--- src/rtl/bus_grant_arbiter.sv ---
// Round-robin owner select for the shared 32-bit internal bus, with a one-cycle gap between owners.
// Define ARB_TIMEOUT_EN to compile in forced release after MAX_HOLD granted cycles.
module bus_grant_arbiter #(
  parameter int MAX_HOLD = 16
) (
  input  logic        clk,
  input  logic        clr,
  input  logic [31:0] req,
  output logic [31:0] gnt,
  output logic [4:0]  gnt_id,
  output logic        gnt_valid,
  output logic        timeout
);

  typedef enum logic [1:0] {
    IDLE  = 2'd0,
    GRANT = 2'd1,
    GAP   = 2'd2
  } state_t;

  localparam logic [4:0] NO_OWNER = 5'b11111;

  state_t      state_reg;
  logic [4:0]  ptr_reg;
  logic [31:0] gnt_reg;
  logic [4:0]  gnt_id_reg;
  logic        gnt_valid_reg;

  logic [31:0] req_rot;
  logic [4:0]  win_off;
  logic [4:0]  win_id;
  logic        win_found;
  logic        owner_req;

  generate
    if (MAX_HOLD < 2 || MAX_HOLD > 256) begin : g_bad_max_hold
      $error("bus_grant_arbiter: MAX_HOLD must lie in 2..256");
    end
  endgenerate

  // Rotate requests so bit 0 is the driver the pointer names; 5-bit index wraps 31 -> 0.
  genvar gi;
  generate
    for (gi = 0; gi < 32; gi++) begin : g_rot
      assign req_rot[gi] = req[ptr_reg + 5'(gi)];
    end
  endgenerate

  always_comb begin
    win_found = 1'b0;
    win_off   = 5'd0;
    for (int i = 31; i >= 0; i--) begin
      if (req_rot[i]) begin
        win_found = 1'b1;
        win_off   = 5'(i);
      end
    end
  end

  assign win_id    = ptr_reg + win_off;
  assign owner_req = |(req & gnt_reg);

`ifdef ARB_TIMEOUT_EN
  localparam logic [7:0] HOLD_LAST = 8'(MAX_HOLD - 1);

  logic [7:0] hold_reg;
  logic       timeout_reg;

  always_ff @(posedge clk) begin
    if (clr) begin
      state_reg     <= IDLE;
      ptr_reg       <= 5'd0;
      gnt_reg       <= 32'd0;
      gnt_id_reg    <= NO_OWNER;
      gnt_valid_reg <= 1'b0;
      hold_reg      <= 8'd0;
      timeout_reg   <= 1'b0;
    end else begin
      timeout_reg <= 1'b0;
      case (state_reg)
        IDLE, GAP: begin
          if (win_found) begin
            state_reg     <= GRANT;
            gnt_reg       <= 32'd1 << win_id;
            gnt_id_reg    <= win_id;
            gnt_valid_reg <= 1'b1;
            ptr_reg       <= win_id + 5'd1;
            hold_reg      <= 8'd0;
          end else begin
            state_reg <= IDLE;
          end
        end
        GRANT: begin
          if (!owner_req || hold_reg == HOLD_LAST) begin
            state_reg     <= GAP;
            gnt_reg       <= 32'd0;
            gnt_id_reg    <= NO_OWNER;
            gnt_valid_reg <= 1'b0;
            // Only a release the owner did not ask for counts as a timeout.
            timeout_reg   <= owner_req;
          end else begin
            hold_reg <= hold_reg + 8'd1;
          end
        end
        default: begin
          state_reg     <= IDLE;
          gnt_reg       <= 32'd0;
          gnt_id_reg    <= NO_OWNER;
          gnt_valid_reg <= 1'b0;
        end
      endcase
    end
  end

  assign timeout = timeout_reg;
`else
  always_ff @(posedge clk) begin
    if (clr) begin
      state_reg     <= IDLE;
      ptr_reg       <= 5'd0;
      gnt_reg       <= 32'd0;
      gnt_id_reg    <= NO_OWNER;
      gnt_valid_reg <= 1'b0;
    end else begin
      case (state_reg)
        IDLE, GAP: begin
          if (win_found) begin
            state_reg     <= GRANT;
            gnt_reg       <= 32'd1 << win_id;
            gnt_id_reg    <= win_id;
            gnt_valid_reg <= 1'b1;
            ptr_reg       <= win_id + 5'd1;
          end else begin
            state_reg <= IDLE;
          end
        end
        GRANT: begin
          // Owner keeps the bus as long as it asks; other requests never preempt it.
          if (!owner_req) begin
            state_reg     <= GAP;
            gnt_reg       <= 32'd0;
            gnt_id_reg    <= NO_OWNER;
            gnt_valid_reg <= 1'b0;
          end
        end
        default: begin
          state_reg     <= IDLE;
          gnt_reg       <= 32'd0;
          gnt_id_reg    <= NO_OWNER;
          gnt_valid_reg <= 1'b0;
        end
      endcase
    end
  end

  assign timeout = 1'b0;
`endif

  assign gnt       = gnt_reg;
  assign gnt_id    = gnt_id_reg;
  assign gnt_valid = gnt_valid_reg;

endmodule

--- config.mk ---
export PLATFORM = asap7
export DESIGN_NAME = bus_grant_arbiter
export DESIGN_NICKNAME = d
export VERILOG_FILES = /design/src/rtl/bus_grant_arbiter.sv
export SDC_FILE = /design/constraint.sdc
export NUM_CORES = 1
export LEC_CHECK = 0
export BUFFER_PORTS_ARGS = -buffer_cell BUFx2_ASAP7_75t_R
export CAP_MARGIN = 20
export CORE_MARGIN = 1
export CORE_UTILIZATION = 40
export CORNER = TC
export CTS_CLUSTER_SIZE = 25
export DETAILED_ROUTE_END_ITERATION = 8
export PLACE_DENSITY_LB_ADDON = 0.25
export SETUP_SLACK_MARGIN = 15.0
export SYNTH_ARGS = -nofsm -noshare
export SYNTH_HDL_FRONTEND = slang
export SYNTH_SLANG_ARGS = --single-unit
--- constraint.sdc ---
# times in ps, capacitances in fF
create_clock -name clk -period 770 [get_ports clk]
set_clock_uncertainty 5 [all_clocks]
set_input_delay 77 -clock clk [delete_from_list [all_inputs] [get_ports clk]]
set_output_delay 77 -clock clk [all_outputs]
set_load 3 [all_outputs]
* Yosys cells after proc, flatten, opt, wreduce, memory -nomap -nowiden
Cells that the tools add are included.
** Storage, ports and cells
- Register bits after elaboration :: 45
- Bits in latches :: 0
- Memory bits (writable) :: 0
- Bits in read-only memories :: 0
- Bits of input ports :: 34
- Output and inout bits :: 39
- Word-level logic and storage cells :: 221
- Memories :: 0
** Cells by class
- Add/subtract/negate cells :: 33
- $mul :: 0
- Divide/modulo/power cells :: 0
- $lt $le $gt $ge :: 32
- Eq/ne operators :: 4
- Shifts and indexed selects :: 1
- Multiplexer cells :: 140
- Bitwise logic cells :: 1
- Reduce and logical (&&, ||, !) cells :: 5
** Operators with widths (count)
- $lt A5 B6 Y1 const B :: 32
- $mux W5 :: 34
- $bmux W1 S5 :: 32
- $add A5 B5 Y5 const B :: 16
- $mux W1 :: 67
- $mux W32 :: 2
- $pmux W32 S2 :: 1
- $add A5 B4 Y5 const B :: 8
- $and A32 B32 Y32 :: 1
- $reduce_or A32 Y1 :: 1
- $shl A1 B5 Y32 const A :: 1
- $add A5 B3 Y5 const B :: 4
- $add A5 B1 Y5 const B :: 2
- $add A5 B2 Y5 const B :: 2
- $pmux W5 S2 :: 1
- $add A5 B5 Y5 :: 1
- $ne A2 B2 Y1 const B :: 2
- $pmux W2 S2 :: 1
- $reduce_and A2 Y1 :: 2
- $eq A2 B1 Y1 const B :: 1
- $eq A2 B2 Y1 const B :: 1
- $logic_not A2 Y1 :: 1
- $mux W2 :: 1
- $pmux W1 S2 :: 1
- $reduce_or A2 Y1 :: 1

* Logic depth before layout (Yosys ltp)
Gate-level depths: netlist (run 1).
- Depth in word-level cells :: 39
- Gate-level depth with buffers :: 21
- Gate-level depth less buffers :: 18

* Worst setup path after synthesis (run 1)
No wires, ideal clock.
- Path type :: flip-flop to flip-flop
- From :: reg ptr_reg[2]
- To :: reg gnt_reg[23] (netlist: gnt[23])
- Library setup time :: 18.4 ps
- Arrival :: 636.8 ps
- Required time :: 746.6 ps
- Slack :: 109.8 ps
- Cell stages (with the launch flop) :: 20
- Buffers on the path :: 1
- Clock period less this slack :: 660.2 ps
- Path through :: DFFHQNx1 > BUFx2 > AND3x1 > XNOR2x2 > OR3x1 > AO33x2 > AO211x2 > OR3x1 > AO221x1 > AOI211x1 > OAI21x1 > AO21x1 > NOR2x1 > FAx1 > XNOR2x2 > XNOR2x2 > OR3x1 > NOR2x1 > AND3x1 > OA21x2
** On the way
- Cells in the longest elaborated chain, start to end :: 39
- Elaborated cells on any way between the ends :: 165
- Classes of those cells :: add/sub (32); eq/ne (1); shift (1); mux (130); reduce/logical (1)
** Ends and longest elaborated chain
- start: declaration :: RTL line 24 : logic [4:0] ptr_reg;
- start signal: assignment :: RTL line 132 : ptr_reg <= win_id + 5'd1;
- $add A5 B5 Y5 :: RTL line 45 : assign req_rot[gi] = req[ptr_reg + 5'(gi)];
- $bmux W1 S5 :: RTL line 45
- $mux W1 (implied by the code) :: RTL line 45
- $mux W5 (32 in a row) :: RTL line 53 : if (req_rot[i]) begin
- $add A5 B5 Y5 :: RTL line 60 : assign win_id = ptr_reg + win_off;
- $shl A1 B5 Y32 :: RTL line 129 : gnt_reg <= 32'd1 << win_id;
- $mux W32 :: RTL line 127 : if (win_found) begin
- $pmux W32 S2 :: RTL line 125 : case (state_reg)
- end signal: assignment :: RTL line 129
- end: declaration :: RTL line 25 : logic [31:0] gnt_reg;
Several ways; a longest one is shown, not always the timed one. The select of a mux whose other input is x is not followed.
A chain may end at the register's enable or synchronous reset.

* Worst setup path after layout (run 1)
- From :: reg ptr_reg[1]
- To :: reg gnt_reg[16] (netlist: gnt[16])
The elaborated chain is that of the path after synthesis.

==> summary by stage, run 1 <==
Place
The half-perimeter wire length of the detailed placement result is 2150 um. The number of input and output port buffers inserted is 71. The number of placed instances, taps included, is 961. The global placer's final weighted congestion is 0.598.

Finish
The number of antenna repair diodes is 0. The layout cell share with drive strength beyond 1 is 0.393. The layout-stage area growth over the synthesis result is 8.29%. The number of flip-flops under the largest register name is 32. After filler insertion, the fill cell instance count of the layout stands at 1,184. The final cell count without fillers is 969. The final layout contains 895 nets. The end-of-flow core utilization is 0.441.

Clock tree
Hold repair after CTS inserted 0 buffers. The number of CTS-inserted buffers is 5. The H-tree generated during clock tree synthesis spans 2 levels.

The post-cts repair resize count is 0. Clock tree synthesis selected as its root buffer the cell BUFx4_ASAP7_75t_R. The clock slew at the register clock pins of the worst setup and hold paths is 28 ps.

Clock latency on the worst-skew pair, taken at its later pin, is 59 ps. TritonCTS built the clock tree. The clock sink total is 45. The post-CTS setup repair buffer count is 0. The maximum buffer depth of the clock tree is 2.

Logic synthesis
For this run, asynchronously set or reset flops after synthesis account for 0. The summed instance area of the synthesized netlist is 87.6 um^2. The mean instance size in the synthesized netlist is 0.108 um^2.

The library cell occupying the most area in the post-synthesis netlist is DFFHQNx1_ASAP7_75t_R. By area the synthesized netlist is led by DFFHQNx1_ASAP7_75t_R (15%), OA211x2_ASAP7_75t_R (13%), OR3x1_ASAP7_75t_R (12%), XNOR2x2_ASAP7_75t_R (7.0%), NAND2x1_ASAP7_75t_R (5.9%). The share of Yosys cell area claimed by the top area cell type is 0.150. Counting every net in the synthesized netlist gives 846. Of the synthesized area, sequential elements account for 0.150. The number of storage elements in the synthesis netlist is 45. Synthesis instantiated 43 different standard cells from the library. Synthesis handed over a netlist of 811 instances. For this run, the number of Yosys warnings is 1. Among all flip-flop cells after synthesis, the most frequent one is DFFHQNx1_ASAP7_75t_R.

Floorplan
The I/O pin total is 73. The effective utilization at floorplan is 0.408. The row count is 54. The die boundary width is 16.8 um. In this run the vertical extent of the chip is 16.8 um. The region available for standard cell placement spans 215 um^2. The floorplan step defined a die boundary enclosing 282 um^2.

Routing
The post-detailed-route DRC marker count is 0. The count of nets left with antenna violations once routing finished came out at 0. The final layout contains routed wiring with a total length of 2600 um.

The starting DRC count in detailed routing is 296. In the routed layout, each cell is associated on average with a via count of 8.44. The via count is 8,178. Dividing the detail-routed wire length by the instance count gives 2.68 um. For this run, the detailed router's first-pass iteration total came to 4.

Global route
For this run, the total global-route usage over all layers was measured as 0.107. The largest net degree at the start of global routing is 33. In the global route stage, M4 resource usage came out at 0.0291.

The M2 capacity usage during global routing is 0.273. The M3 usage in global routing is 0.209. The via count of the first global-routing pass is 6,870. The remaining global-route overflow is 0. The first-pass GRT wire length is 3820 um. The busiest layer in global routing is M2.

Run status
The run finished with clean final reports.

STA
Setup repair after global routing left no endpoint under its margin. The hold violation count in the final report is 0. Adding up every negative setup slack in the final design gives 0 ps. The count of pins over their slew limit is 0. Counting I/O delays and the setup requirement, the final critical path takes 734 ps. The share of the clock period used by the worst path is 0.953. Setup violations remaining at the end of the flow were counted as 0.

In this run the tightest slew margin relative to its limit is 0.521. The maximum clock frequency is 1360 MHz. The slew at the pin with the worst max-slew slack is 153 ps.

Worst setup path
In this run the register-to-register setup slack is 36 ps. In this run the worst path has a maximum fanout of 26. STA puts the critical path data arrival time at 774 ps.

The kind of end point of the critical path is a register. The startpoint identified for the worst register-to-register timing path is ptr_reg[1]$_SDFFE_PP0P_. At the worst endpoint, the required time is 811 ps.

The setup path with the least slack is of type register to register. STA classifies the critical path startpoint as a register. The end of the worst register-to-register path is gnt[16]$_SDFFE_PP0P_. Counting cells, the worst reg-to-reg path comes to 19.

Job
Across the run, the number of max-cap violations was 0.

Worst hold path
The worst hold path passes through 2 cells. The worst hold path begins at clr. The worst hold path belongs to the class input pin to register. The hold path endpoint is ptr_reg[1]$_SDFFE_PP0P_.
[routing by layer]
layer,vias to the layer above,routed length [um]
M1,3075,-
M2,4500,1020
M3,575,1230
M4,28,324
M5,0,19
M6,0,0
M7,-,0
[stage by stage]
step,hold WS (ps),instance area (um^2),setup slack [ps]
floorplan,48.4,87.6,110
global placement,49.7,93.7,52.0
detailed placement,50.3,93.7,50.6
CTS,31.0,94.9,52.3
global route,29.8,94.9,24.1
finish,30.9,94.9,36.4
[worst max path at each step]
stage / startpoint / endpoint / slack, ps / depth (start not counted)
4_1_cts: ptr_reg[1]$_SDFFE_PP0P_ / gnt[17]$_SDFFE_PP0P_ / 52 / 19
2_1_floorplan: ptr_reg[2]$_SDFFE_PP0P_ / gnt[23]$_SDFFE_PP0P_ / 110 / 19
6_report: ptr_reg[1]$_SDFFE_PP0P_ / gnt[16]$_SDFFE_PP0P_ / 36 / 19
5_1_grt: ptr_reg[1]$_SDFFE_PP0P_ / gnt[16]$_SDFFE_PP0P_ / 24 / 19
3_3_place_gp: ptr_reg[1]$_SDFFE_PP0P_ / gnt[17]$_SDFFE_PP0P_ / 52 / 19
3_5_place_dp: ptr_reg[1]$_SDFFE_PP0P_ / gnt[17]$_SDFFE_PP0P_ / 51 / 19
[synthesized netlist by cell type, types with 2 or more instances]
library cell and count:
BUFx3_ASAP7_75t_R 2, AND4x1_ASAP7_75t_R 22, NOR2x1_ASAP7_75t_R 23, AO33x2_ASAP7_75t_R 3, AOI211x1_ASAP7_75t_R 3, XOR2x2_ASAP7_75t_R 3, AO32x1_ASAP7_75t_R 31, BUFx2_ASAP7_75t_R 36
OAI21x1_ASAP7_75t_R 16, AOI221x1_ASAP7_75t_R 2, OA211x2_ASAP7_75t_R 95, XNOR2x2_ASAP7_75t_R 38, BUFx6f_ASAP7_75t_R 5, OA21x2_ASAP7_75t_R 30, AO221x1_ASAP7_75t_R 11, OR3x1_ASAP7_75t_R 119
AND5x1_ASAP7_75t_R 2, AO211x2_ASAP7_75t_R 5, NOR3x1_ASAP7_75t_R 2, OR2x2_ASAP7_75t_R 23, DFFHQNx1_ASAP7_75t_R 45, OR4x1_ASAP7_75t_R 12, AO22x1_ASAP7_75t_R 13, AOI21x1_ASAP7_75t_R 4
AND3x1_ASAP7_75t_R 48, AND2x2_ASAP7_75t_R 38, NAND2x1_ASAP7_75t_R 59, INVx1_ASAP7_75t_R 97, AO21x1_ASAP7_75t_R 10
[cell usage in the layout (no fill, tap or decap), types with 5 or more instances in the layout]
cell type             instances
AND2x2_ASAP7_75t_R           38
AND3x1_ASAP7_75t_R           48
AND4x1_ASAP7_75t_R           22
AO211x2_ASAP7_75t_R           5
AO21x1_ASAP7_75t_R           10
AO221x1_ASAP7_75t_R          11
AO22x1_ASAP7_75t_R           13
AO32x1_ASAP7_75t_R           31
BUFx2_ASAP7_75t_R            71
BUFx3_ASAP7_75t_R            11
BUFx4_ASAP7_75t_R             5
BUFx6f_ASAP7_75t_R            5
DFFHQNx1_ASAP7_75t_R         44
INVx1_ASAP7_75t_R            97
NAND2x1_ASAP7_75t_R          59
NOR2x1_ASAP7_75t_R           23
OA211x2_ASAP7_75t_R          95
OA21x2_ASAP7_75t_R           30
OAI21x1_ASAP7_75t_R          16
OR2x2_ASAP7_75t_R            23
OR3x1_ASAP7_75t_R           119
OR4x1_ASAP7_75t_R            12
XNOR2x2_ASAP7_75t_R          38
[cell type report]
type | count | area, um^2 | share of cell area
tie cells | 1 | 0.0437 | 0.000461
inverters | 97 | 4.24 | 0.0447
multi-input cells | 623 | 66.3 | 0.699
flip-flops and latches | 45 | 13.2 | 0.139
repair buffers | 87 | 6.87 | 0.0724
clock inverters | 2 | 0.175 | 0.00184
clock buffers | 6 | 0.948 | 0.00999
well taps | 108 | 3.15 | 0.0332
[critical path, cell delays in order (launching register included)]
cell and delay, ps:
DFFHQNx3_ASAP7_75t_R 113, BUFx6f_ASAP7_75t_R 46, NAND2x1_ASAP7_75t_R 22, OA211x2_ASAP7_75t_R 34, OR4x1_ASAP7_75t_R 19, AND4x1_ASAP7_75t_R 44, OR2x2_ASAP7_75t_R 29, AND4x1_ASAP7_75t_R 45
OA21x2_ASAP7_75t_R 29, OAI21x1_ASAP7_75t_R 10, AND2x2_ASAP7_75t_R 23, AOI22x1_ASAP7_75t_R 25, INVx1_ASAP7_75t_R 25, FAx1_ASAP7_75t_R 35, INVx1_ASAP7_75t_R 18, MAJx2_ASAP7_75t_R 31
OA21x2_ASAP7_75t_R 29, XOR2x2_ASAP7_75t_R 47, AND3x2_ASAP7_75t_R 44, AO32x1_ASAP7_75t_R 30
[logic make-up (layout without fill, tap and decap cells)]
family / Yosys count / in the layout / synth area share
flip-flops: 45 / 45 / 0.150
XOR/XNOR: 42 / 42 / 0.0771
buffers and inverters: 142 / 192 / 0.0930
AO/OA/AOI/OAI: 229 / 229 / 0.317
other: 1 / 1 / 0.000499
adder cells (fa/ha/maj): 2 / 2 / 0.00383
AND/OR/NAND/NOR: 350 / 350 / 0.358
Power of run 1 is not shown: default switching activity piles up to over one toggle a cycle in this logic, so the estimate is an artifact.
==> run 2, diff against run 1 <==
Settings changed: GPL_TIMING_DRIVEN from default to 0.
Clock period 770 ps to 950 ps, I/O delays scaled along.
==> summary by stage, run 2 (same netlist as run 1, synthesis figures left out) <==
Routing
The via count is 8,413 (+2.9%). The overall routed net length is 2790 um (+7.1%). The mean routed wirelength per cell was 2.79 um (+4.1%). The starting DRC count in detailed routing was 289 (-2.4%). The average via count per standard cell is 8.44 (about the same). The post-detailed-route DRC marker count is 0 (unchanged). The number of detailed-route iterations in the first pass is 4 (unchanged). The residual antenna-violating net count after detailed routing is 0 (unchanged).

Finish
The end-of-flow core utilization was 0.451 (+0.00984). The count of fill cells added during filler insertion is 1,191 (+0.59%). The number of antenna repair diodes was 0 (unchanged). The layout net count was 924 (+3.2%). The most common cell after layout, fill and taps aside is OR3x1_ASAP7_75t_R. In the layout the commonest cells are OR3x1_ASAP7_75t_R (119), BUFx2_ASAP7_75t_R (107), INVx1_ASAP7_75t_R (97), OA211x2_ASAP7_75t_R (95), NAND2x1_ASAP7_75t_R (59). The final cell count without fillers is 997 (+2.9%).

The layout cell share with drive strength beyond 1 was 0.411 (+0.0180). Relative to the synthesized area, the layout overhead comes to 10.7%. The number of flip-flops under the largest register name is 32 (unchanged).

STA
The slew at the pin with the worst max-slew slack is 90.9 ps (-62.4 ps). The final-layout setup total negative slack is 0 ps (unchanged). The shortest clock period the worst path allows after layout was 732 ps (-1.45 ps). The final critical-path setup slack is 218 ps (+181 ps).

The count of pins over their slew limit is 0 (unchanged). The hold violation count in the final report is 0 (unchanged). The share of the clock period used by the worst path is 0.771 (-0.182). The maximum clock frequency is 1370 MHz (+0.20%). The max-slew headroom at the worst pin was 0.716 (+0.195). Setup repair after global routing left no endpoint under its margin. The final setup violation count is 0 (unchanged).

Floorplan
The area inside the core boundary is 215 um^2 (unchanged). The I/O pin total is 73 (unchanged). The height of the chip is 16.8 um (unchanged). The die footprint was 282 um^2 (unchanged).

The row count came to 54 (unchanged). The effective utilization at floorplan is 0.408 (unchanged). The die boundary width is 16.8 um (unchanged).

Clock tree
The number of CTS-inserted buffers is 5 (unchanged). The clock sink total is 45 (unchanged). The clock network latency to the later pin of the worst-skew pair is 57 ps (about the same). The clock slew at the register clock pins of the worst setup and hold paths is 27 ps (about the same). The number of hold buffers added after CTS is 0 (unchanged).

The post-cts repair resize count was 0 (unchanged). TritonCTS built the clock tree. The number of H-tree branching levels is 2 (unchanged). The cell at the root of the clock tree is BUFx4_ASAP7_75t_R. The maximum buffer depth of the clock tree is 2 (unchanged). The post-CTS setup repair buffer count was 0 (unchanged).

Worst setup path
The peak fanout along the critical path came to 10 (-62%). The worst setup path is captured at a register. The kind of launch point of the worst setup path is a register.

The critical path data arrival time is 773 ps (-2 ps). The worst register-to-register path begins at ptr_reg[1]$_SDFFE_PP0P_. The required time at the worst-slack endpoint was 991 ps (+180 ps). The most numerous cell type found on the critical path is OR3x1_ASAP7_75t_R. The slowest stage of the critical path is the DFFHQNx1_ASAP7_75t_R cell. The depth of the worst register-to-register path was 20 (+1). The largest stage delay on the critical path came to 56 ps (-57 ps). Walking the worst path, the cells encountered are BUFx6f -> BUFx3 -> BUFx2 -> OA211x2 -> OR3x1 -> AO33x2 -> AO211x2 -> OR3x1 -> AO221x1 -> AOI211x1 -> OAI21x1 -> AO21x1 -> NOR2x1 -> FAx1 -> INVx1 -> MAJx2 -> OA21x2 -> XNOR2x1 -> AND3x1 -> AO32x1. The start-to-end type of the worst setup path is register to register. The setup slack of the most critical reg-to-reg path is 218 ps (+181 ps). The worst register-to-register path ends at gnt[9]$_SDFFE_PP0P_.

Global route
The overall track demand over capacity in global routing is 0.115 (+0.00749). The remaining global-route overflow is 0 (unchanged). The first-pass GRT wire length came to 4040 um (+5.8%). The via count of the first global-routing pass was 7,094 (+3.3%).

The largest net degree at the start of global routing is 15 (-55%).

Job
The number of maximum-capacitance constraint violations is 0 (unchanged).

Place
The global placer's final weighted congestion came to 0.648 (+8.4%). The number of input and output port buffers inserted came to 71 (unchanged). The post-placement worst setup slack was 228 ps (+177 ps). The number of instances in the placed design is 990 (+3.0%). The half-perimeter wire length of the detailed placement result is 2310 um (+7.6%).

Worst hold path
The min-delay analysis places its worst path in the category register to register. In this run the most critical hold path is launched from state_reg[1]$_SDFFE_PP0P_. The instance count along the most critical hold path is 1 (-1). For hold timing, the worst endpoint is state_reg[1]$_SDFFE_PP0P_.

Run status
The run finished with clean final reports.
## run 2: cell types whose count changed in the layout (fill, tap and decap cells not counted)
| cell | change |
|---|---|
| DFFHQNx1_ASAP7_75t_R | +1 |
| BUFx3_ASAP7_75t_R | -9 |
| BUFx4f_ASAP7_75t_R | +1 |
| INVx3_ASAP7_75t_R | -1 |
| DFFHQNx3_ASAP7_75t_R | -1 |
| BUFx12f_ASAP7_75t_R | +1 |
| BUFx2_ASAP7_75t_R | +36 |
## run 2: worst max-delay path by stage
stage                                 start                    to  slack [ps]
global placement    ptr_reg[2]$_SDFFE_PP0P_   gnt[9]$_SDFFE_PP0P_         226
floorplan           ptr_reg[2]$_SDFFE_PP0P_  gnt[23]$_SDFFE_PP0P_         290
global route        ptr_reg[2]$_SDFFE_PP0P_   gnt[9]$_SDFFE_PP0P_         197
detailed placement  ptr_reg[2]$_SDFFE_PP0P_   gnt[9]$_SDFFE_PP0P_         228
CTS                 ptr_reg[2]$_SDFFE_PP0P_   gnt[9]$_SDFFE_PP0P_         227
finish              ptr_reg[1]$_SDFFE_PP0P_   gnt[9]$_SDFFE_PP0P_         218
## run 2: cell type report
type / instances / area, um^2 / share of cell area
Buffer: 45 / 3.91 / 0.0403
Clock buffer: 6 / 0.948 / 0.00977
Clock inverter: 1 / 0.102 / 0.00105
Inverter: 97 / 4.24 / 0.0437
Multi-Input combinational cell: 623 / 66.3 / 0.684
Sequential cell: 45 / 13.1 / 0.135
Tap cell: 108 / 3.15 / 0.0325
Tie cell: 1 / 0.0437 / 0.000451
Timing Repair Buffer: 71 / 5.18 / 0.0534
## run 2: layer usage
| layer | wire length [um] | track usage | up-vias |
|---|---|---|---|
| M7 | 0 | 0 | - |
| M6 | 0 | 0 | 0 |
| M5 | 33 | 0.00936 | 0 |
| M4 | 392 | 0.0367 | 42 |
| M3 | 1320 | 0.228 | 699 |
| M2 | 1040 | 0.280 | 4540 |
| M1 | - | - | 3132 |
## run 2: through the flow
step	hold slack [ps]	instance area [um^2]
5_1_grt	52.4	97.0
6_report	50.2	97.0
3_5_place_dp	50.2	95.9
3_3_place_gp	49.4	95.9
4_1_cts	50.2	97.0
2_1_floorplan	48.4	87.6
## run 2: worst max-delay path: cells and delay by family (launching register included)
family,cells,cell delay [ps]
buffers and inverters,4,119
XOR/XNOR,1,33
flip-flops,1,56
adder cells (fa/ha/maj),2,57
AND/OR/NAND/NOR,4,143
AO/OA/AOI/OAI,9,293
Power of run 2 is left out for the same reason.
==> run 3, diff against run 2 <==
Clock period 950 ps to 710 ps, I/O delays scaled along.
==> summary by stage, run 3 (same netlist as run 1, synthesis figures left out) <==
Worst hold path
The instance count along the most critical hold path is 2 (+1). The path class of the tightest hold or removal check is input pin to register. For hold timing, the worst endpoint is gnt_valid$_SDFFE_PP0P_. The origin of the worst min-delay path is clr.

Global route
The M3 usage in global routing came to 0.228 (unchanged). The M2 capacity usage during global routing is 0.280 (about the same). The global routing stage identified its most utilized layer as M2. The M4 track demand over resource is 0.0367 (unchanged).

The via count of the first global-routing pass is 7,092 (-0.028%). The first-pass GRT wire length is 4040 um (about the same). The overall track demand over capacity in global routing is 0.114 (about the same). The remaining global-route overflow is 0 (unchanged). The largest net degree at the start of global routing came to 15 (unchanged).

STA
The hold violation count in the final report is 0 (unchanged). The max-slew headroom at the worst pin is 0.725 (+0.00940). The count of pins over their slew limit is 0 (unchanged). The maximum clock frequency came to 1470 MHz (+7.9%). The slew at the pin with the worst max-slew slack came to 87.9 ps (-3.01 ps). The shortest clock period the worst path allows after layout is 679 ps (-53.6 ps). The share of the clock period used by the worst path came to 0.956 (+0.185).

The final setup violation count came to 0 (unchanged). Setup repair after global routing left no endpoint under its margin.

Run status
The flow ran to the end, and the final reports show no timing, DRC or antenna violations.

Routing
The overall routed net length is 2810 um (+0.72%). The mean routed wirelength per cell is 2.80 um (+0.12%). The residual antenna-violating net count after detailed routing came to 0 (unchanged). The via count is 8,425 (+0.14%). The average via count per standard cell is 8.40 (-0.46%).

The starting DRC count in detailed routing is 259 (-10%). The post-detailed-route DRC marker count is 0 (unchanged). The number of detailed-route iterations in the first pass is 4 (unchanged).

Finish
The number of antenna repair diodes was 0 (unchanged). The multi-input gate area in the final layout is 66.6 um^2 (+0.51%). The number of flip-flops under the largest register name is 32 (unchanged).

The layout net count is 930 (+0.65%). The layout cell share with drive strength beyond 1 is 0.423 (+0.0129). The library cell used most frequently in the layout, excluding fill and tap cells, is OR3x1_ASAP7_75t_R. The count of fill cells added during filler insertion was 1,193 (+0.17%). The library cells used most frequently in the layout, excluding fill and tap cells, are OR3x1_ASAP7_75t_R (119), BUFx2_ASAP7_75t_R (100), INVx1_ASAP7_75t_R (95), OA211x2_ASAP7_75t_R (95), NAND2x1_ASAP7_75t_R (58). The end-of-flow core utilization is 0.456 (+0.00515).

From synthesis to final layout, the design area changed by 12.0%. The sequential cell area came to 13.1 um^2 (unchanged).

Clock tree
The number of hold buffers added after CTS is 0 (unchanged). The number of H-tree branching levels came to 2 (unchanged). The clock sink total came to 45 (unchanged). The clock network latency to the later pin of the worst-skew pair is 58 ps (about the same). TritonCTS built the clock tree. Clock tree synthesis selected as its root buffer the cell BUFx4_ASAP7_75t_R. The clock slew at the register clock pins of the worst setup and hold paths is 26 ps (about the same). The maximum buffer depth of the clock tree is 2 (unchanged).

The number of CTS-inserted buffers was 5 (unchanged).

Floorplan
The row count is 54 (unchanged). The die boundary width is 16.8 um (unchanged). The height of the chip was 16.8 um (unchanged). The effective utilization at floorplan is 0.408 (unchanged). The die footprint came to 282 um^2 (unchanged). The area inside the core boundary is 215 um^2 (unchanged). The I/O pin total was 73 (unchanged).

Worst setup path
The critical path data arrival time is 719 ps (-54 ps). The worst setup path is captured at a register. The peak fanout along the critical path is 10 (unchanged). The worst register-to-register path ends at gnt[17]$_SDFFE_PP0P_.

The worst setup path is launched from a register. The worst register-to-register path begins at ptr_reg[1]$_SDFFE_PP0P_. The setup slack of the most critical reg-to-reg path is 31 ps (-186 ps).

The required time at the worst-slack endpoint came to 751 ps (-240 ps). The depth of the worst register-to-register path is 20 (unchanged). The start-to-end type of the worst setup path is register to register.

Job
The number of maximum-capacitance constraint violations is 0 (unchanged).

Place
The half-perimeter wire length of the detailed placement result came to 2310 um (unchanged). The number of input and output port buffers inserted came to 71 (unchanged). The global placer's final weighted congestion is 0.648 (unchanged).
==> run 3: cell count changes in the layout (fill, tap and decap cells not counted), sizes merged <==
cell | previous run | this run
BUF | 122 | 128
==> run 3: critical path: stages (launching register included) <==
cell	delay [ps]
DFFHQNx1_ASAP7_75t_R	57
BUFx6f_ASAP7_75t_R	24
BUFx2_ASAP7_75t_R	36
AND4x1_ASAP7_75t_R	40
XNOR2x2_ASAP7_75t_R	47
NOR2x1_ASAP7_75t_R	18
AO33x2_ASAP7_75t_R	34
AO211x2_ASAP7_75t_R	30
OR3x1_ASAP7_75t_R	18
AO221x1_ASAP7_75t_R	27
AOI211x1_ASAP7_75t_R	20
OAI21x1_ASAP7_75t_R	26
AO21x2_ASAP7_75t_R	34
NOR2x1_ASAP7_75t_R	15
FAx1_ASAP7_75t_R	33
INVx1_ASAP7_75t_R	18
MAJx2_ASAP7_75t_R	31
OA21x2_ASAP7_75t_R	28
XOR2x2_ASAP7_75t_R	48
AND3x4_ASAP7_75t_R	40
AO32x1_ASAP7_75t_R	28
==> run 3: timing repair <==
action,4_1_cts,5_1_grt
resized for setup,8,13
setup buffers,0,6
pin swaps,0,9
setup endpoints to repair,23,33
==> run 3: layout make-up <==
cell class	count	share of cell area
tie cells	1	0.000446
well taps	108	0.0321
multi-input cells	623	0.679
inverters	97	0.0435
clock inverters	1	0.00104
flip-flops and latches	45	0.134
plain buffers	45	0.0421
clock buffers	6	0.00966
repair buffers	77	0.0581
==> run 3: metrics by stage <==
stage	cells	area [um^2]	hold WS (ps)	setup TNS (ps)	setup slack, ps
after floorplan	811	87.6	48.4	0	49.8
after global placement	990	95.9	49.4	-156	-13.6
after detailed placement	990	95.9	50.2	-140	-12.2
after CTS	997	97.2	28.3	0	15.7
after global routing	1003	98.1	28.4	0	16.6
final	1003	98.1	27.8	0	31.4
==> run 3: worst max path at each step <==
stage	start	to	slack, ps	depth (start not counted)
floorplan	ptr_reg[2]$_SDFFE_PP0P_	gnt[23]$_SDFFE_PP0P_	50	19
global placement	ptr_reg[2]$_SDFFE_PP0P_	gnt[9]$_SDFFE_PP0P_	-14	19
detailed placement	ptr_reg[2]$_SDFFE_PP0P_	gnt[9]$_SDFFE_PP0P_	-12	19
CTS	ptr_reg[2]$_SDFFE_PP0P_	gnt[7]$_SDFFE_PP0P_	16	19
global route	ptr_reg[1]$_SDFFE_PP0P_	gnt[25]$_SDFFE_PP0P_	17	20
finish	ptr_reg[1]$_SDFFE_PP0P_	gnt[17]$_SDFFE_PP0P_	31	20
==> run 3: routing by layer <==
layer / vias up / wire (um) / part of all wire
M3: 628 / 1330 / 0.47
M1: 3144 / - / -
M4: 41 / 368 / 0.13
M6: 0 / 0 / 0
M5: 0 / 32 / 0.011
M7: - / 0 / 0
M2: 4612 / 1080 / 0.38
Power of run 3 is left out for the same reason.
